`src/rtl/mem_ctrl_pkg.sv`:
```
// Shared types and the round-robin pick helper for the dual-port memory controller.
package mem_ctrl_pkg;

    typedef enum logic [1:0] {IDLE, STREAM, DONE} rd_state_t;

    localparam int MAX_REQ = 32;

    // First set bit of valid at or above ptr, wrapping at n.
    function automatic logic [MAX_REQ-1:0] rr_pick(
        input logic [MAX_REQ-1:0] valid,
        input int unsigned        ptr,
        input int unsigned        n
    );
        logic [MAX_REQ-1:0] grant;
        logic               found;
        int unsigned        idx;
        grant = '0;
        found = 1'b0;
        for (int unsigned k = 0; k < MAX_REQ; k++) begin
            if (k < n) begin
                idx = (ptr + k) % n;
                if (!found && valid[idx[4:0]]) begin
                    grant[idx[4:0]] = 1'b1;
                    found = 1'b1;
                end
            end
        end
        return grant;
    endfunction

endpackage

```
`src/rtl/mem_dual_ctrl_rr_arbiter.sv`:
```
// Combinational round-robin arbiter: one-hot grant from request vector and priority pointer.
module rr_arbiter
    import mem_ctrl_pkg::*;
#(
    parameter int N = 4,
    localparam int PW = $clog2(N)
) (
    input  logic [N-1:0]  valid,
    input  logic [PW-1:0] ptr,
    output logic [N-1:0]  grant
);

    logic [MAX_REQ-1:0] valid_ext;
    logic [MAX_REQ-1:0] pick;

    always_comb begin
        valid_ext = '0;
        valid_ext[N-1:0] = valid;
        pick = rr_pick(valid_ext, 32'(ptr), 32'(N));
        grant = pick[N-1:0];
    end

    if (N < MAX_REQ) begin : g_pad
        logic unused_hi;
        assign unused_hi = ^pick[MAX_REQ-1:N];
    end

endmodule

```
`src/rtl/mem_dual_ctrl.sv`:
```
// Dual-port memory controller: round-robin write arbitration plus a start/length read streamer.
// Define MEM_CTRL_WR_BYPASS_EN to forward in-flight write data instead of stalling on read-after-write.
module mem_dual_ctrl
    import mem_ctrl_pkg::*;
#(
    parameter int DEPTH    = 16,
    parameter int BIT_SIZE = 16,
    parameter int NUM_REQ  = 4,
    localparam int AW = $clog2(DEPTH)
) (
    input  logic                         clk,
    input  logic                         rst_n,
    input  logic [NUM_REQ-1:0]           wr_valid,
    input  logic [NUM_REQ*AW-1:0]        wr_addr,
    input  logic [NUM_REQ*BIT_SIZE-1:0]  wr_data,
    output logic [NUM_REQ-1:0]           wr_ready,
    output logic                         mem_we,
    output logic [AW-1:0]                mem_waddr,
    output logic [BIT_SIZE-1:0]          mem_wdata,
    output logic [AW-1:0]                mem_raddr,
    input  logic [BIT_SIZE-1:0]          mem_rdata,
    input  logic                         start,
    input  logic [AW-1:0]                base_addr,
    input  logic [AW:0]                  length,
    output logic                         busy,
    output logic                         done,
    output logic                         rd_valid,
    output logic [BIT_SIZE-1:0]          rd_data,
    input  logic                         rd_ready
);

    localparam int PW = $clog2(NUM_REQ);

    logic [PW-1:0]      rr_ptr;
    logic [NUM_REQ-1:0] grant;
    logic [PW-1:0]      gidx;
    logic               accept;

    rr_arbiter #(.N(NUM_REQ)) u_arb (
        .valid (wr_valid),
        .ptr   (rr_ptr),
        .grant (grant)
    );

    // Grant is forced low while reset is asserted.
    assign wr_ready = rst_n ? grant : '0;
    assign accept   = |(wr_valid & grant);

    always_comb begin
        gidx = '0;
        for (int i = 0; i < NUM_REQ; i++) begin
            if (grant[i]) gidx = PW'(i);
        end
    end

    always_ff @(posedge clk or negedge rst_n) begin
        if (!rst_n) begin
            rr_ptr    <= '0;
            mem_we    <= 1'b0;
            mem_waddr <= '0;
            mem_wdata <= '0;
        end else begin
            mem_we <= accept;
            if (accept) begin
                rr_ptr    <= (gidx == PW'(NUM_REQ - 1)) ? '0 : gidx + 1'b1;
                mem_waddr <= wr_addr[int'(gidx)*AW +: AW];
                mem_wdata <= wr_data[int'(gidx)*BIT_SIZE +: BIT_SIZE];
            end
        end
    end

    rd_state_t        state;
    rd_state_t        nstate;
    logic [AW-1:0]    ptr;
    logic [AW:0]      cnt;
    logic             hold;
    logic             hazard;
    logic             beat;

    assign mem_raddr = ptr;
    assign hazard    = (state == STREAM) && mem_we && (mem_waddr == ptr);
    assign beat      = rd_valid && rd_ready;
    assign done      = (state == DONE);

    always_comb begin
        nstate   = state;
        busy     = 1'b0;
        rd_valid = 1'b0;
        rd_data  = mem_rdata;
        unique case (state)
            IDLE: begin
                if (start) nstate = (length != '0) ? STREAM : DONE;
            end
            STREAM: begin
                busy = 1'b1;
`ifdef MEM_CTRL_WR_BYPASS_EN
                rd_valid = 1'b1;
                if (hazard && !hold) rd_data = mem_wdata;
`else
                // A beat already on the bus is never withdrawn.
                rd_valid = hold || !hazard;
`endif
                if (rd_valid && rd_ready && cnt == (AW+1)'(1)) nstate = DONE;
            end
            DONE: nstate = IDLE;
            default: nstate = IDLE;
        endcase
    end

    always_ff @(posedge clk or negedge rst_n) begin
        if (!rst_n) begin
            state <= IDLE;
            ptr   <= '0;
            cnt   <= '0;
            hold  <= 1'b0;
        end else begin
            state <= nstate;
            hold  <= rd_valid && !rd_ready;
            if (state == IDLE && start && length != '0) begin
                ptr <= base_addr;
                cnt <= length;
            end else if (beat) begin
                cnt <= cnt - 1'b1;
                // Address stays on the last beat once the stream ends.
                if (cnt != (AW+1)'(1))
                    ptr <= (ptr == AW'(DEPTH - 1)) ? '0 : ptr + 1'b1;
            end
        end
    end

endmodule

```
`config.mk`:
```
export PLATFORM = ihp-sg13g2
export DESIGN_NAME = mem_dual_ctrl
export DESIGN_NICKNAME = d
export VERILOG_FILES = /design/src/rtl/mem_ctrl_pkg.sv /design/src/rtl/mem_dual_ctrl_rr_arbiter.sv /design/src/rtl/mem_dual_ctrl.sv
export SDC_FILE = /design/constraint.sdc
export NUM_CORES = 1
export LEC_CHECK = 0
export BUFFER_PORTS_ARGS = -buffer_cell sg13g2_buf_2
export CORE_MARGIN = 22
export CORE_UTILIZATION = 47
export DETAILED_ROUTE_END_ITERATION = 8
export GPL_ROUTABILITY_DRIVEN = 0
export GPL_TIMING_DRIVEN = 1
export PLACE_DENSITY_LB_ADDON = 0.05
export SYNTH_ARGS = -nofsm -noshare
export SYNTH_HDL_FRONTEND = slang
export SYNTH_SLANG_ARGS = --single-unit
```
`constraint.sdc`:
```
create_clock -name clk -period 1.4 [get_ports clk]
set_clock_uncertainty 0.05 [all_clocks]
set_input_delay 0.28 -clock clk [delete_from_list [all_inputs] [get_ports clk]]
set_output_delay 0.28 -clock clk [all_outputs]
set_load 0.05 [all_outputs]
```
# Word level (Yosys, flattened, before mapping)
# Cells that the tools add are included.
# totals
register_bits	35
latchBits	0
mem_bits_rw	0
rom_bits	0
out_inout_bits	48
word_cells	105
memories	0
# op_classes
add_sub_neg	6
multipliers	0
n_div	0
order_cmp	8
n_eq_ne	9
n_shift	2
muxes	40
n_bitwise	4
reduce_logical	28
# ops
operator	count
$shiftx 64x7->16	1
$mux 4	9
$lt 2x6->1 const B	4
$shiftx 16x5->4	1
$logic_and 1x1->1	15
$mux 1	14
$mux 2	6
$or 4x4->4	3
$mux 5	2
$bmux 1 s2	4
$demux 1 s2	4
$ge 2x1->1 const B	4
$eq 5x1->1 const B	1
$logic_not 1->1	5
$ne 5x1->1 const B	1
$reduce_bool 5->1	1
$sub 5x1->5 const B	1
$add 2x1->2 const B	2
$add 2x2->2 const B	2
$add 4x1->4 const B	1
$and 4x4->4	1
$eq 2x2->1 const B	2
$eq 4x4->1	1
$eq 4x4->1 const B	1
9 further kinds	11

# Depth between registers and ports, before layout
# Gate-level depths: netlist of run 1.
# logic_depth
word_depth	17
depth_mapped	8
depth_no_buf	5

# Cells and area by module
# From an unflattened synthesis of run 1, not the netlist that was laid out.
# hier_totals
cells_unflattened	325
area_unflattened_um2	4514.1
# by_module_without_submodules
module	n_inst	cells_per_inst	area_each_um2
mem_dual_ctrl	1	304	4323.6
rr_arbiter	1	21	190.5

# Worst setup path after synthesis of run 1
# OpenSTA, ideal clock, no wires.
# synth_timing
path_type	reg-to-output
from	register ptr[0] (netlist: mem_raddr[0])
to	output rd_valid
t_arrival_ns	0.991
path_slack_ns	0.079
stages_incl_launch_ff	5
n_path_buf	0
path_cell_list	dfrbpq_1 -> xor2_1 -> nor3_2 -> nand2_1 -> and2_1
# synth_between
elab_chain_len	5
# synth_rtl
item	line	rtl
start: declaration	mem_dual_ctrl.sv:74	logic [AW-1:0] ptr;
start signal: assignment	mem_dual_ctrl.sv:120	ptr <= base_addr;
start signal: assignment	mem_dual_ctrl.sv:126	ptr <= (ptr == AW'(DEPTH - 1)) ? '0 : ptr + 1'b1;
$eq 4x4->1	mem_dual_ctrl.sv:81	assign hazard = (state == STREAM) && mem_we && (mem_waddr == ptr);
$logic_and 1x1->1	mem_dual_ctrl.sv:81	
$logic_not 1->1	mem_dual_ctrl.sv:101	rd_valid = hold || !hazard;
$logic_or 1x1->1	mem_dual_ctrl.sv:101	
$mux 1	mem_dual_ctrl.sv:90	unique case (state)
end: declaration	mem_dual_ctrl.sv:27	output logic rd_valid,
# No other way between the ends.

# Final worst setup path of run 1
# layout_timing
from	register rr_ptr[1]
to	register mem_wdata[1]
# layout_between
elab_chain_len	16
# layout_rtl
item	line	rtl
start: declaration	mem_dual_ctrl.sv:34	logic [PW-1:0] rr_ptr;
start signal: assignment	mem_dual_ctrl.sv:65	rr_ptr <= (gidx == PW'(NUM_REQ - 1)) ? '0 : gidx + 1'b1;
parallel branches: the longest is 11 deep, another holds $lt 2x6->1	-	
$mux 4 (*)	mem_ctrl_pkg.sv:22	if (!found && valid[idx[4:0]]) begin
$mux 1	mem_dual_ctrl.sv:52	if (grant[i]) gidx = PW'(i);
$mux 2 (2 in a row)	mem_dual_ctrl.sv:52	
$shiftx 64x7->16	mem_dual_ctrl.sv:67	mem_wdata <= wr_data[int'(gidx)*BIT_SIZE +: BIT_SIZE];
end signal: assignment	mem_dual_ctrl.sv:67	
end: declaration	mem_dual_ctrl.sv:19	output logic [BIT_SIZE-1:0] mem_wdata,
# Every way passes the cells marked *. The select of a mux whose other input is x is not followed.
# A chain may end at the register's enable or synchronous reset.

==> impl_metrics.toml, run 1 <==
[yosys]
synth-seq-cells = 35
synthSimpleGateAreaFrac = 0.186
ys_seq_area_frac = 0.383
synth_top_area_share = 0.383
synthCells = 319
synth_comb_area_leader = "compound AO/OA/AOI/OAI gates"
synthTopCellsByCount = "inv_1, dfrbpq_1, o21ai_1, nor2_1, buf_1"
synth_compound_area_frac = 0.194
synth_ff_type = "dfrbpq_1"
synth_xor_area_frac = 0.0324
synth_largest_area_cell = "dfrbpq_1"
synth_warnings = 1
synth_most_common_cell = "inv_1"
synth_area_mm2 = 0.00448
syn_nets = 432
synth_area_leaders = "dfrbpq_1, a221oi_1, mux2_1"
postSynthAreaPerCell_um2 = 14.0
synthMuxAreaShare = 0.0811
synth.distinct_cells = 28

[layout]
layoutNonFillerInstCount = 486
fillers = 496
num_antenna_cells = 0
drive_gt1_frac = 0.344
area_growth_pct = 37.6
nets = 596

[pwr]
swShare = 0.376
combPwrFrac = 0.503
ir_worst_vdd_mv = 9.96
p_per_area_mw_per_mm2 = 869
clkPwrFrac = 0.093
internal_power_mw = 3.34
seqPwrFrac = 0.404
cellLeakagePower_nw = 230
p_switching_mw = 2.01

[drt]
post_drt_wl_per_cell_um = 26.2
first_iter_violations = 134
wl_metal4_um = 344
metal3_length_um = 5670
dr.pass1.iters = 4
highest_layer = "Metal4"
wirelength_um = 12700
drc = 0
via_count = 2676
routed_via_density = 5.51
drt-metal2-wl_um = 6740
drt.antenna.violating_nets = 0

[clock_network]
hold_buffers = 0
cts_tree = "built"
clockBufferDepth = 2
clock_latency_ns = 0.22
cts_buffers = 9
path_clk_slew_ns = 0.04
root_buffer = "buf_4"
htree_levels = 3
clock-sinks = 35

[worst_setup_path]
crit_top_cell = "buf_8"
worstSetupStartpoint = "rr_ptr[1]$_DFFE_PN0P_"
startpoint_type = "flop"
max_stage_delay_ns = 0.22
path_buf_inv = 4
cp_top_family = "compound AO/OA/AOI/OAI gates"
path_max_fanout = 5
cp.arrival_ns = 1.45
reg2reg_from = "rr_ptr[1]$_DFFE_PN0P_"
slowest_stage = "dfrbpq_2"
cp_cell_sequence = "buf_8 > nor2b_2 > o21ai_1 > buf_1 > a21o_2 > buf_8 > buf_8 > mux2_1 > a221oi_1"
cp.required_ns = 1.42
endpoint_kind = "flop"
critical_path_class = "reg -> reg"

[sta]
fin_crit_ns = 1.43
setup_violations = 4
fmax_ghz = 0.702
drv_fanout = 0
final-hold-violation-count = 0
worstMarginPinSlew_ns = 0.359
drv_slew = 0
setup_ws_ns = -0.0252
hold_slack_ns = 0.162
relSlewSlack = 0.857
rsz0062_at_grt = "yes"
layout_worst_path_cycle_share = 1.02

[floorplan]
die_y_um = 142
dieArea_mm2 = 0.0200
rows = 25
core_area_mm2 = 0.00921
ioPinCount = 161
initial_core_util = 0.486
die_w_um = 142
taps = 0

[grt]
grt_pass1_wl_um = 18700
grt_pass1_vias = 2753
gr-total-overflow = 0
antenna_found_initial = 0
track_usage = 0.0859
grt_start_max_net_pins = 9

[hold_path]
min_from = "rd_ready"
hp-class = "in -> reg"

[placed_design]
portBuffers = 128
place_hpwl_um = 10400
place_inst = 462

[outcome]
violations = "negative setup slack"
status = "finished, violations left"

[run]
drv_cap = 0
==> sequential cells by signal, summed over array words and instances (netlist names) <==
register   cells
mem_wdata     16
cnt            5
mem_raddr      4
mem_waddr      4
rr_ptr         2
state          2
hold           1
mem_we         1
==> worst paths after layout <==
path / to / slack [ns] / cells past startpoint
worst min-delay path: hold$_DFF_PN0_ / 0.16 / 2
worst min register to register: state[1]$_DFFE_PN0P_ / 0.24 / 1
min in group asynchronous: mem_wdata[8]$_DFFE_PN0P_ / 0.27 / 1
worst max-delay path: mem_wdata[1]$_DFFE_PN0P_ / -0.03 / 9
worst max register to register: mem_wdata[1]$_DFFE_PN0P_ / -0.03 / 9
max in group asynchronous: mem_waddr[1]$_DFFE_PN0P_ / 0.55 / 3
==> cells by family after synthesis <==
group | after synthesis
buffers and inverters | 79
and+or+nand+nor | 97
AOI/OAI and AO/OA | 78
muxes | 20
xor gates and xnor gates | 10
DFF | 35
==> worst reg2reg max path, stage by stage, from the launching register on <==
cell      delay [ns]
dfrbpq_2        0.22
buf_8           0.09
nor2b_2         0.03
o21ai_1         0.15
buf_1           0.11
a21o_2          0.15
buf_8           0.10
buf_8           0.08
mux2_1          0.16
a221oi_1        0.14
==> metal layers <==
| metal | vias up | GRT usage |
|---|---|---|
| Metal5 | - | 0 |
| Metal4 | 0 | 0.00355 |
| Metal3 | 62 | 0.134 |
| Metal2 | 1195 | 0.217 |
| Metal1 | 1419 | - |
==> per-stage QoR <==
stage          setup TNS (ns)  setup slack (ns)  total power, mW   util  cell area (µm²)
6_report              -0.0592           -0.0252             5.35  0.669             6160
5_1_grt                -0.507           -0.0530             5.60  0.669             6160
4_1_cts               -0.0126           -0.0126             5.25  0.652             6000
3_5_place_dp            -1.70            -0.153             4.71  0.631             5810
3_3_place_gp           -0.540           -0.0471             4.65  0.631             5810
2_1_floorplan               0            0.0793             3.90      -             4480
==> power groups by stage <==
stage,Combinational [mW],Clock (mW),Sequential [mW]
after floorplan,1.23,0,2.67
after CTS,2.58,0.503,2.17
after global placement,2.49,0,2.16
after detailed placement,2.54,0,2.17
final,2.70,0.496,2.16
after global routing,2.87,0.537,2.20
==> cells in the final DEF, fill, tap and decap left out, drive strengths merged <==
cell type	netlist	final
buf	33	195
inv	46	51
o21ai	35	35
dfrbpq	35	35
nor2	29	29
a221oi	25	25
nand2b	21	21
mux2	20	20
nand2	15	15
a21oi	11	11
nand3	8	8
nor2b	7	7
xnor2	6	6
or2	5	5
a21o	5	5
xor2	4	4
and2	3	3
nand3b	3	3
nor3	3	3
a22oi	2	2
nand4	2	2
nor4	1	1
==> layout make-up <==
class	count	area [µm²]	area share
Timing Repair Buffer	186	1810	0.293
Multi-Input combinational cell	205	2230	0.362
Clock inverter	5	27.2	0.00442
Clock buffer	9	131	0.0212
Inverter	46	250	0.0406
Sequential cell	35	1720	0.279
==> timing repair <==
item / in CTS / in global routing
endpoints found under the setup margin: 3 / 17
pin swaps: 1 / 3
setup buffers: 1 / 9
gates resized for setup: 3 / 18
No activity file was read; power rests on OpenSTA's default activity.
==> run 2, diff against run 1 <==
--- a/config.mk
+++ b/config.mk
@@ -5,9 +5,11 @@
 export SDC_FILE = /design/constraint.sdc
 export NUM_CORES = 1
 export LEC_CHECK = 0
+export ABC_AREA = 1
 export BUFFER_PORTS_ARGS = -buffer_cell sg13g2_buf_2
+export CAP_MARGIN = 10
 export CORE_MARGIN = 22
-export CORE_UTILIZATION = 47
+export CORE_UTILIZATION = 50
 export DETAILED_ROUTE_END_ITERATION = 8
 export GPL_ROUTABILITY_DRIVEN = 0
 export GPL_TIMING_DRIVEN = 1
==> impl_metrics.toml, run 2 <==
[yosys]
ys_seq_area_frac = 0.301
synth_ff_type = "dfrbpq_1"
synth_area_mm2 = 0.00570
synthTopCellsByCount = "nand2_1, nand2_2, nor2_1, nand3_1, nor2b_2"
synth.distinct_cells = 30
synth_largest_area_cell = "dfrbpq_1"
synth-seq-cells = 35
synth_warnings = 1
synth_top_area_share = 0.301
postSynthAreaPerCell_um2 = 12.3
syn_nets = 575
synth_area_leaders = "dfrbpq_1, nand2_1, nor2b_2"
synth_most_common_cell = "nand2_1"
synthCells = 462

[grt]
grt_pass1_vias = 3736
grt_pass1_wl_um = 23900
antenna_found_initial = 0
gr-total-overflow = 0
track_usage = 0.0950
grt_start_max_net_pins = 9

[clock_network]
htree_levels = 3
cts_buffers = 9
root_buffer = "buf_4"
clockBufferDepth = 2
clock_latency_ns = 0.23
path_clk_slew_ns = 0.05
cts_tree = "built"
clock-sinks = 35

[drt]
via_count = 3650
first_iter_violations = 192
dr.pass1.iters = 5
drt.antenna.violating_nets = 0
routed_via_density = 5.34
drc = 0
post_drt_wl_per_cell_um = 23.2
wirelength_um = 15900

[floorplan]
dieArea_mm2 = 0.0227
rows = 28
ioPinCount = 161
die_y_um = 151
die_w_um = 151
core_area_mm2 = 0.0113
initial_core_util = 0.505
taps = 0

[hold_path]
hp-class = "in -> reg"

[worst_setup_path]
endpoint_kind = "output pin"
critical_path_class = "reg -> out"
startpoint_type = "flop"
slowest_stage = "dfrbpq_2"
max_stage_delay_ns = 0.22
cp.required_ns = 1.07
r2r_slack_ns = -0.40
cp.arrival_ns = 1.49
path_max_fanout = 8
cp_cell_sequence = "buf_1 > nand2_2 > inv_2 > nor2_2 > nand2_2 > nand2_2 > nor2_2 > nand3_1 > nand3_1 > buf_2 > inv_2 > buf_1 > nor2_2 > buf_8"

[placed_design]
portBuffers = 128
place_inst = 635
place_hpwl_um = 12400

[layout]
num_antenna_cells = 0
drive_gt1_frac = 0.546
regMostFlops = "mem_wdata"
reg_top3 = "mem_wdata x16, cnt x5"
layoutNonFillerInstCount = 683
area_growth_pct = 46.0
largest_reg_flops = 16
layout_common_cells = "buf_2, nand2_1, buf_1, nand2_2, nor2b_2"
nets = 793
layout_commonest_cell = "buf_2"

[sta]
fin_crit_ns = 1.82
setup_ws_ns = -0.421
drv_slew = 0
fmax_ghz = 0.549
final-hold-violation-count = 0
rsz0062_at_grt = "yes"
worstMarginPinSlew_ns = 0.217
drv_fanout = 0
relSlewSlack = 0.913
setup_violations = 27
layout_worst_path_cycle_share = 1.30

[outcome]
violations = "negative setup slack"
status = "finished, violations left"

[run]
drv_cap = 0
[run 2: changes by cell type in the layout (fill, tap and decap cells not counted), sizes merged, moves of 25 or more]
cell    delta
buf       +57
a221oi    -25
nand2    +147
o21ai     -25
nand3     +33
a21oi     +25
nor2b     +37
[run 2: cells by family after synthesis]
logic type,share of synthesized area
simple gates,0.497
buf+inv,0.0955
compound gates,0.0965
flops,0.301
xor+xnor,0.0102
[run 2: repair_timing]
item | 4_1_cts | 5_1_grt
resized for setup | 51 | 31
pin swaps | 17 | 16
gates cloned | 0 | 0
endpoints found under the hold margin | 0 | 0
hold buffers | 0 | 0
setup endpoints to repair | 31 | 37
setup buffers | 32 | 10
[run 2: path summary, 6_finish.rpt]
kind / start / to / cells after the start
max: rr_ptr[0]$_DFFE_PN0P_ / wr_ready[3] / 14
max reg2reg: rr_ptr[0]$_DFFE_PN0P_ / mem_wdata[10]$_DFFE_PN0P_ / 21
max in group asynchronous: rst_n / state[0]$_DFFE_PN0P_ / 3
min in group asynchronous: rst_n / rr_ptr[1]$_DFFE_PN0P_ / 1
min reg2reg: mem_wdata[2]$_DFFE_PN0P_ / mem_wdata[2]$_DFFE_PN0P_ / 2
min: rd_ready / hold$_DFF_PN0_ / 2
[run 2: final cells by class]
class                      instances  area [µm²]
inverter                          23         174
clock inverter                     5        27.2
fill                             568        2960
timing repair buffer             243        2600
clock buffer                       9         131
sequential                        35        1740
multi-input combinational        368        3650
[run 2: stage by stage]
| stage | util | cell area, µm² | setup slack [ns] | setup TNS, ns | hold WS (ns) |
|---|---|---|---|---|---|
| after floorplan | - | 5810 | -0.0495 | -0.669 | 0.229 |
| after global placement | 0.655 | 7390 | -0.273 | -6.18 | 0.230 |
| after detailed placement | 0.656 | 7400 | -0.326 | -7.73 | 0.232 |
| after CTS | 0.719 | 8110 | -0.348 | -7.75 | 0.136 |
| after global routing | 0.737 | 8320 | -0.524 | -13.18 | 0.126 |
| final | 0.737 | 8320 | -0.421 | -9.83 | 0.143 |
[run 2: critical path, delay by kind of cell, from the launching register on]
| kind | cells | cell delay (ns) |
|---|---|---|
| buffers and inverters | 6 | 0.44 |
| AND/OR/NAND/NOR | 8 | 0.62 |
| flip-flops | 1 | 0.22 |
[run 2: routing by layer]
layer | GRT usage | wire length (µm) | up-vias
Metal1 | - | - | 1914
Metal2 | 0.249 | 8440 | 1640
Metal3 | 0.144 | 6860 | 96
Metal4 | 0 | 557 | 0
Metal5 | 0 | 0 | -
Power of run 2 is not shown: default switching activity piles up to over one toggle a cycle in this logic, so the estimate is an artifact.
==> run 3, diff against run 2 <==
--- a/config.mk
+++ b/config.mk
@@ -9,7 +9,8 @@
 export BUFFER_PORTS_ARGS = -buffer_cell sg13g2_buf_2
 export CAP_MARGIN = 10
 export CORE_MARGIN = 22
-export CORE_UTILIZATION = 50
+export CORE_UTILIZATION = 51
+export CTS_BUF_LIST = sg13g2_buf_2 sg13g2_buf_4 sg13g2_buf_8
 export DETAILED_ROUTE_END_ITERATION = 8
 export GPL_ROUTABILITY_DRIVEN = 0
 export GPL_TIMING_DRIVEN = 1
@@ -17,3 +18,4 @@
 export SYNTH_ARGS = -nofsm -noshare
 export SYNTH_HDL_FRONTEND = slang
 export SYNTH_SLANG_ARGS = --single-unit
+export TNS_END_PERCENT = 30
==> impl_metrics.toml, run 3 (synthesis gave the netlist of run 2 again) <==
[layout]
num_antenna_cells = 0
nets = 797
layout_commonest_cell = "buf_2"
largest_reg_flops = 16
layout_common_cells = "buf_2, nand2_1, buf_1, nand2_2"
drive_gt1_frac = 0.512
area_growth_pct = 43.9
regMostFlops = "mem_wdata"
reg_top3 = "mem_wdata x16, cnt x5"

[clock_network]
clock_latency_ns = 0.22
hold_buffers = 0
root_buffer = "buf_4"
clockBufferDepth = 2
cts_buffers = 9
htree_levels = 3
cts_tree = "built"
path_clk_slew_ns = 0.05
clock-sinks = 35

[floorplan]
die_y_um = 150
die_w_um = 150
rows = 27
taps = 0
ioPinCount = 161
core_area_mm2 = 0.0108
initial_core_util = 0.529
dieArea_mm2 = 0.0224

[drt]
first_iter_violations = 242
metal3_length_um = 7020
drt-metal2-wl_um = 8450
wl_metal4_um = 525
wirelength_um = 16000
dr.pass1.iters = 4
drt.antenna.violating_nets = 0
routed_via_density = 5.33
post_drt_wl_per_cell_um = 23.2
via_count = 3669
drc = 0

[worst_setup_path]
cp.required_ns = 1.46
path_max_fanout = 7
r2r_slack_ns = -0.39
endpoint_kind = "flop"
startpoint_type = "flop"
max_stage_delay_ns = 0.25
cp.arrival_ns = 1.84
cp_cell_sequence = "buf_8 > nand3_1 > nand2_1 > nor2_2 > nand2_2 > nor2_2 > nor2b_2 > nand3_1 > buf_2 > buf_1 > nor2_2 > buf_8 > buf_8 > nor2b_2 > nor2_1 > nor2b_2 > nand2_2 > nand2_2"
slowest_stage = "dfrbpq_2"
reg2reg_from = "rr_ptr[1]$_DFFE_PN0P_"
worstRegToRegCells = 18
critical_path_class = "reg -> reg"
r2r-end = "mem_wdata[5]$_DFFE_PN0P_"

[sta]
drv_fanout = 0
setup_violations = 27
rsz0062_at_grt = "yes"
fin_crit_ns = 1.79
layout_worst_path_cycle_share = 1.28
finalSetupTns_ns = -9.10
relSlewSlack = 0.898
hold_slack_ns = 0.138
drv_slew = 0
fmax_ghz = 0.560
worstMarginPinSlew_ns = 0.256
setup_ws_ns = -0.386
final-hold-violation-count = 0

[grt]
track_usage = 0.0949
grt_start_max_net_pins = 9
grt_pass1_vias = 3723
grt_pass1_wl_um = 23700
gr-total-overflow = 0
antenna_found_initial = 0

[hold_path]
min_from = "rd_ready"
min_to = "hold$_DFF_PN0_"
hp-class = "in -> reg"
whs_path_depth = 2

[outcome]
status = "finished, violations left"
violations = "negative setup slack"

[placed_design]
pre_cts_ws_ns = -0.308
place_hpwl_um = 12700
portBuffers = 128

[run]
drv_cap = 0
## run 3: timing repair
action                                  in CTS  in global routing
setup buffers                               22                 18
resized for setup                           31                 38
endpoints found under the setup margin      30                 33
pin swaps                                   13                 17
## run 3: worst max-delay path by stage
stage                     startpoint  slack, ns                   endpoint
6_report       rr_ptr[1]$_DFFE_PN0P_      -0.39   mem_wdata[5]$_DFFE_PN0P_
5_1_grt        rr_ptr[1]$_DFFE_PN0P_      -0.50   mem_wdata[8]$_DFFE_PN0P_
4_1_cts        rr_ptr[0]$_DFFE_PN0P_      -0.33                wr_ready[1]
3_5_place_dp             wr_valid[1]      -0.31  mem_wdata[13]$_DFFE_PN0P_
3_3_place_gp             wr_valid[1]      -0.25   mem_wdata[6]$_DFFE_PN0P_
2_1_floorplan  rr_ptr[0]$_DFFE_PN0P_      -0.05  mem_wdata[10]$_DFFE_PN0P_
## run 3: critical path, delay by kind of cell, from the launching register on
kind / cells / cell delay, ns
and+or+nand+nor: 13 / 0.89
buffers and inverters: 5 / 0.50
DFF: 1 / 0.25
## run 3: layer usage
metal   up-vias  global-route usage  share of wire
Metal5        -                   0              0
Metal1     1923                   -              -
Metal2     1655               0.241           0.53
Metal3       91               0.149           0.44
Metal4        0            0.000844          0.033
## run 3: cell type report
| cell class | instances | area, µm² |
|---|---|---|
| sequential | 35 | 1730 |
| timing repair buffer | 247 | 2550 |
| clock inverter | 5 | 27.2 |
| inverter | 23 | 161 |
| fill | 513 | 2580 |
| multi-input combinational | 368 | 3570 |
| clock buffer | 11 | 149 |
## run 3: metrics by stage
| step | instance area (µm²) | util | std cells |
|---|---|---|---|
| final | 8200 | 0.761 | 689 |
| after global routing | 8200 | 0.761 | 689 |
| after CTS | 7890 | 0.732 | 672 |
| after detailed placement | 7410 | 0.688 | 636 |
| after global placement | 7410 | 0.688 | 636 |
| after floorplan | 5740 | - | 462 |
Power of run 3 is left out for the same reason.
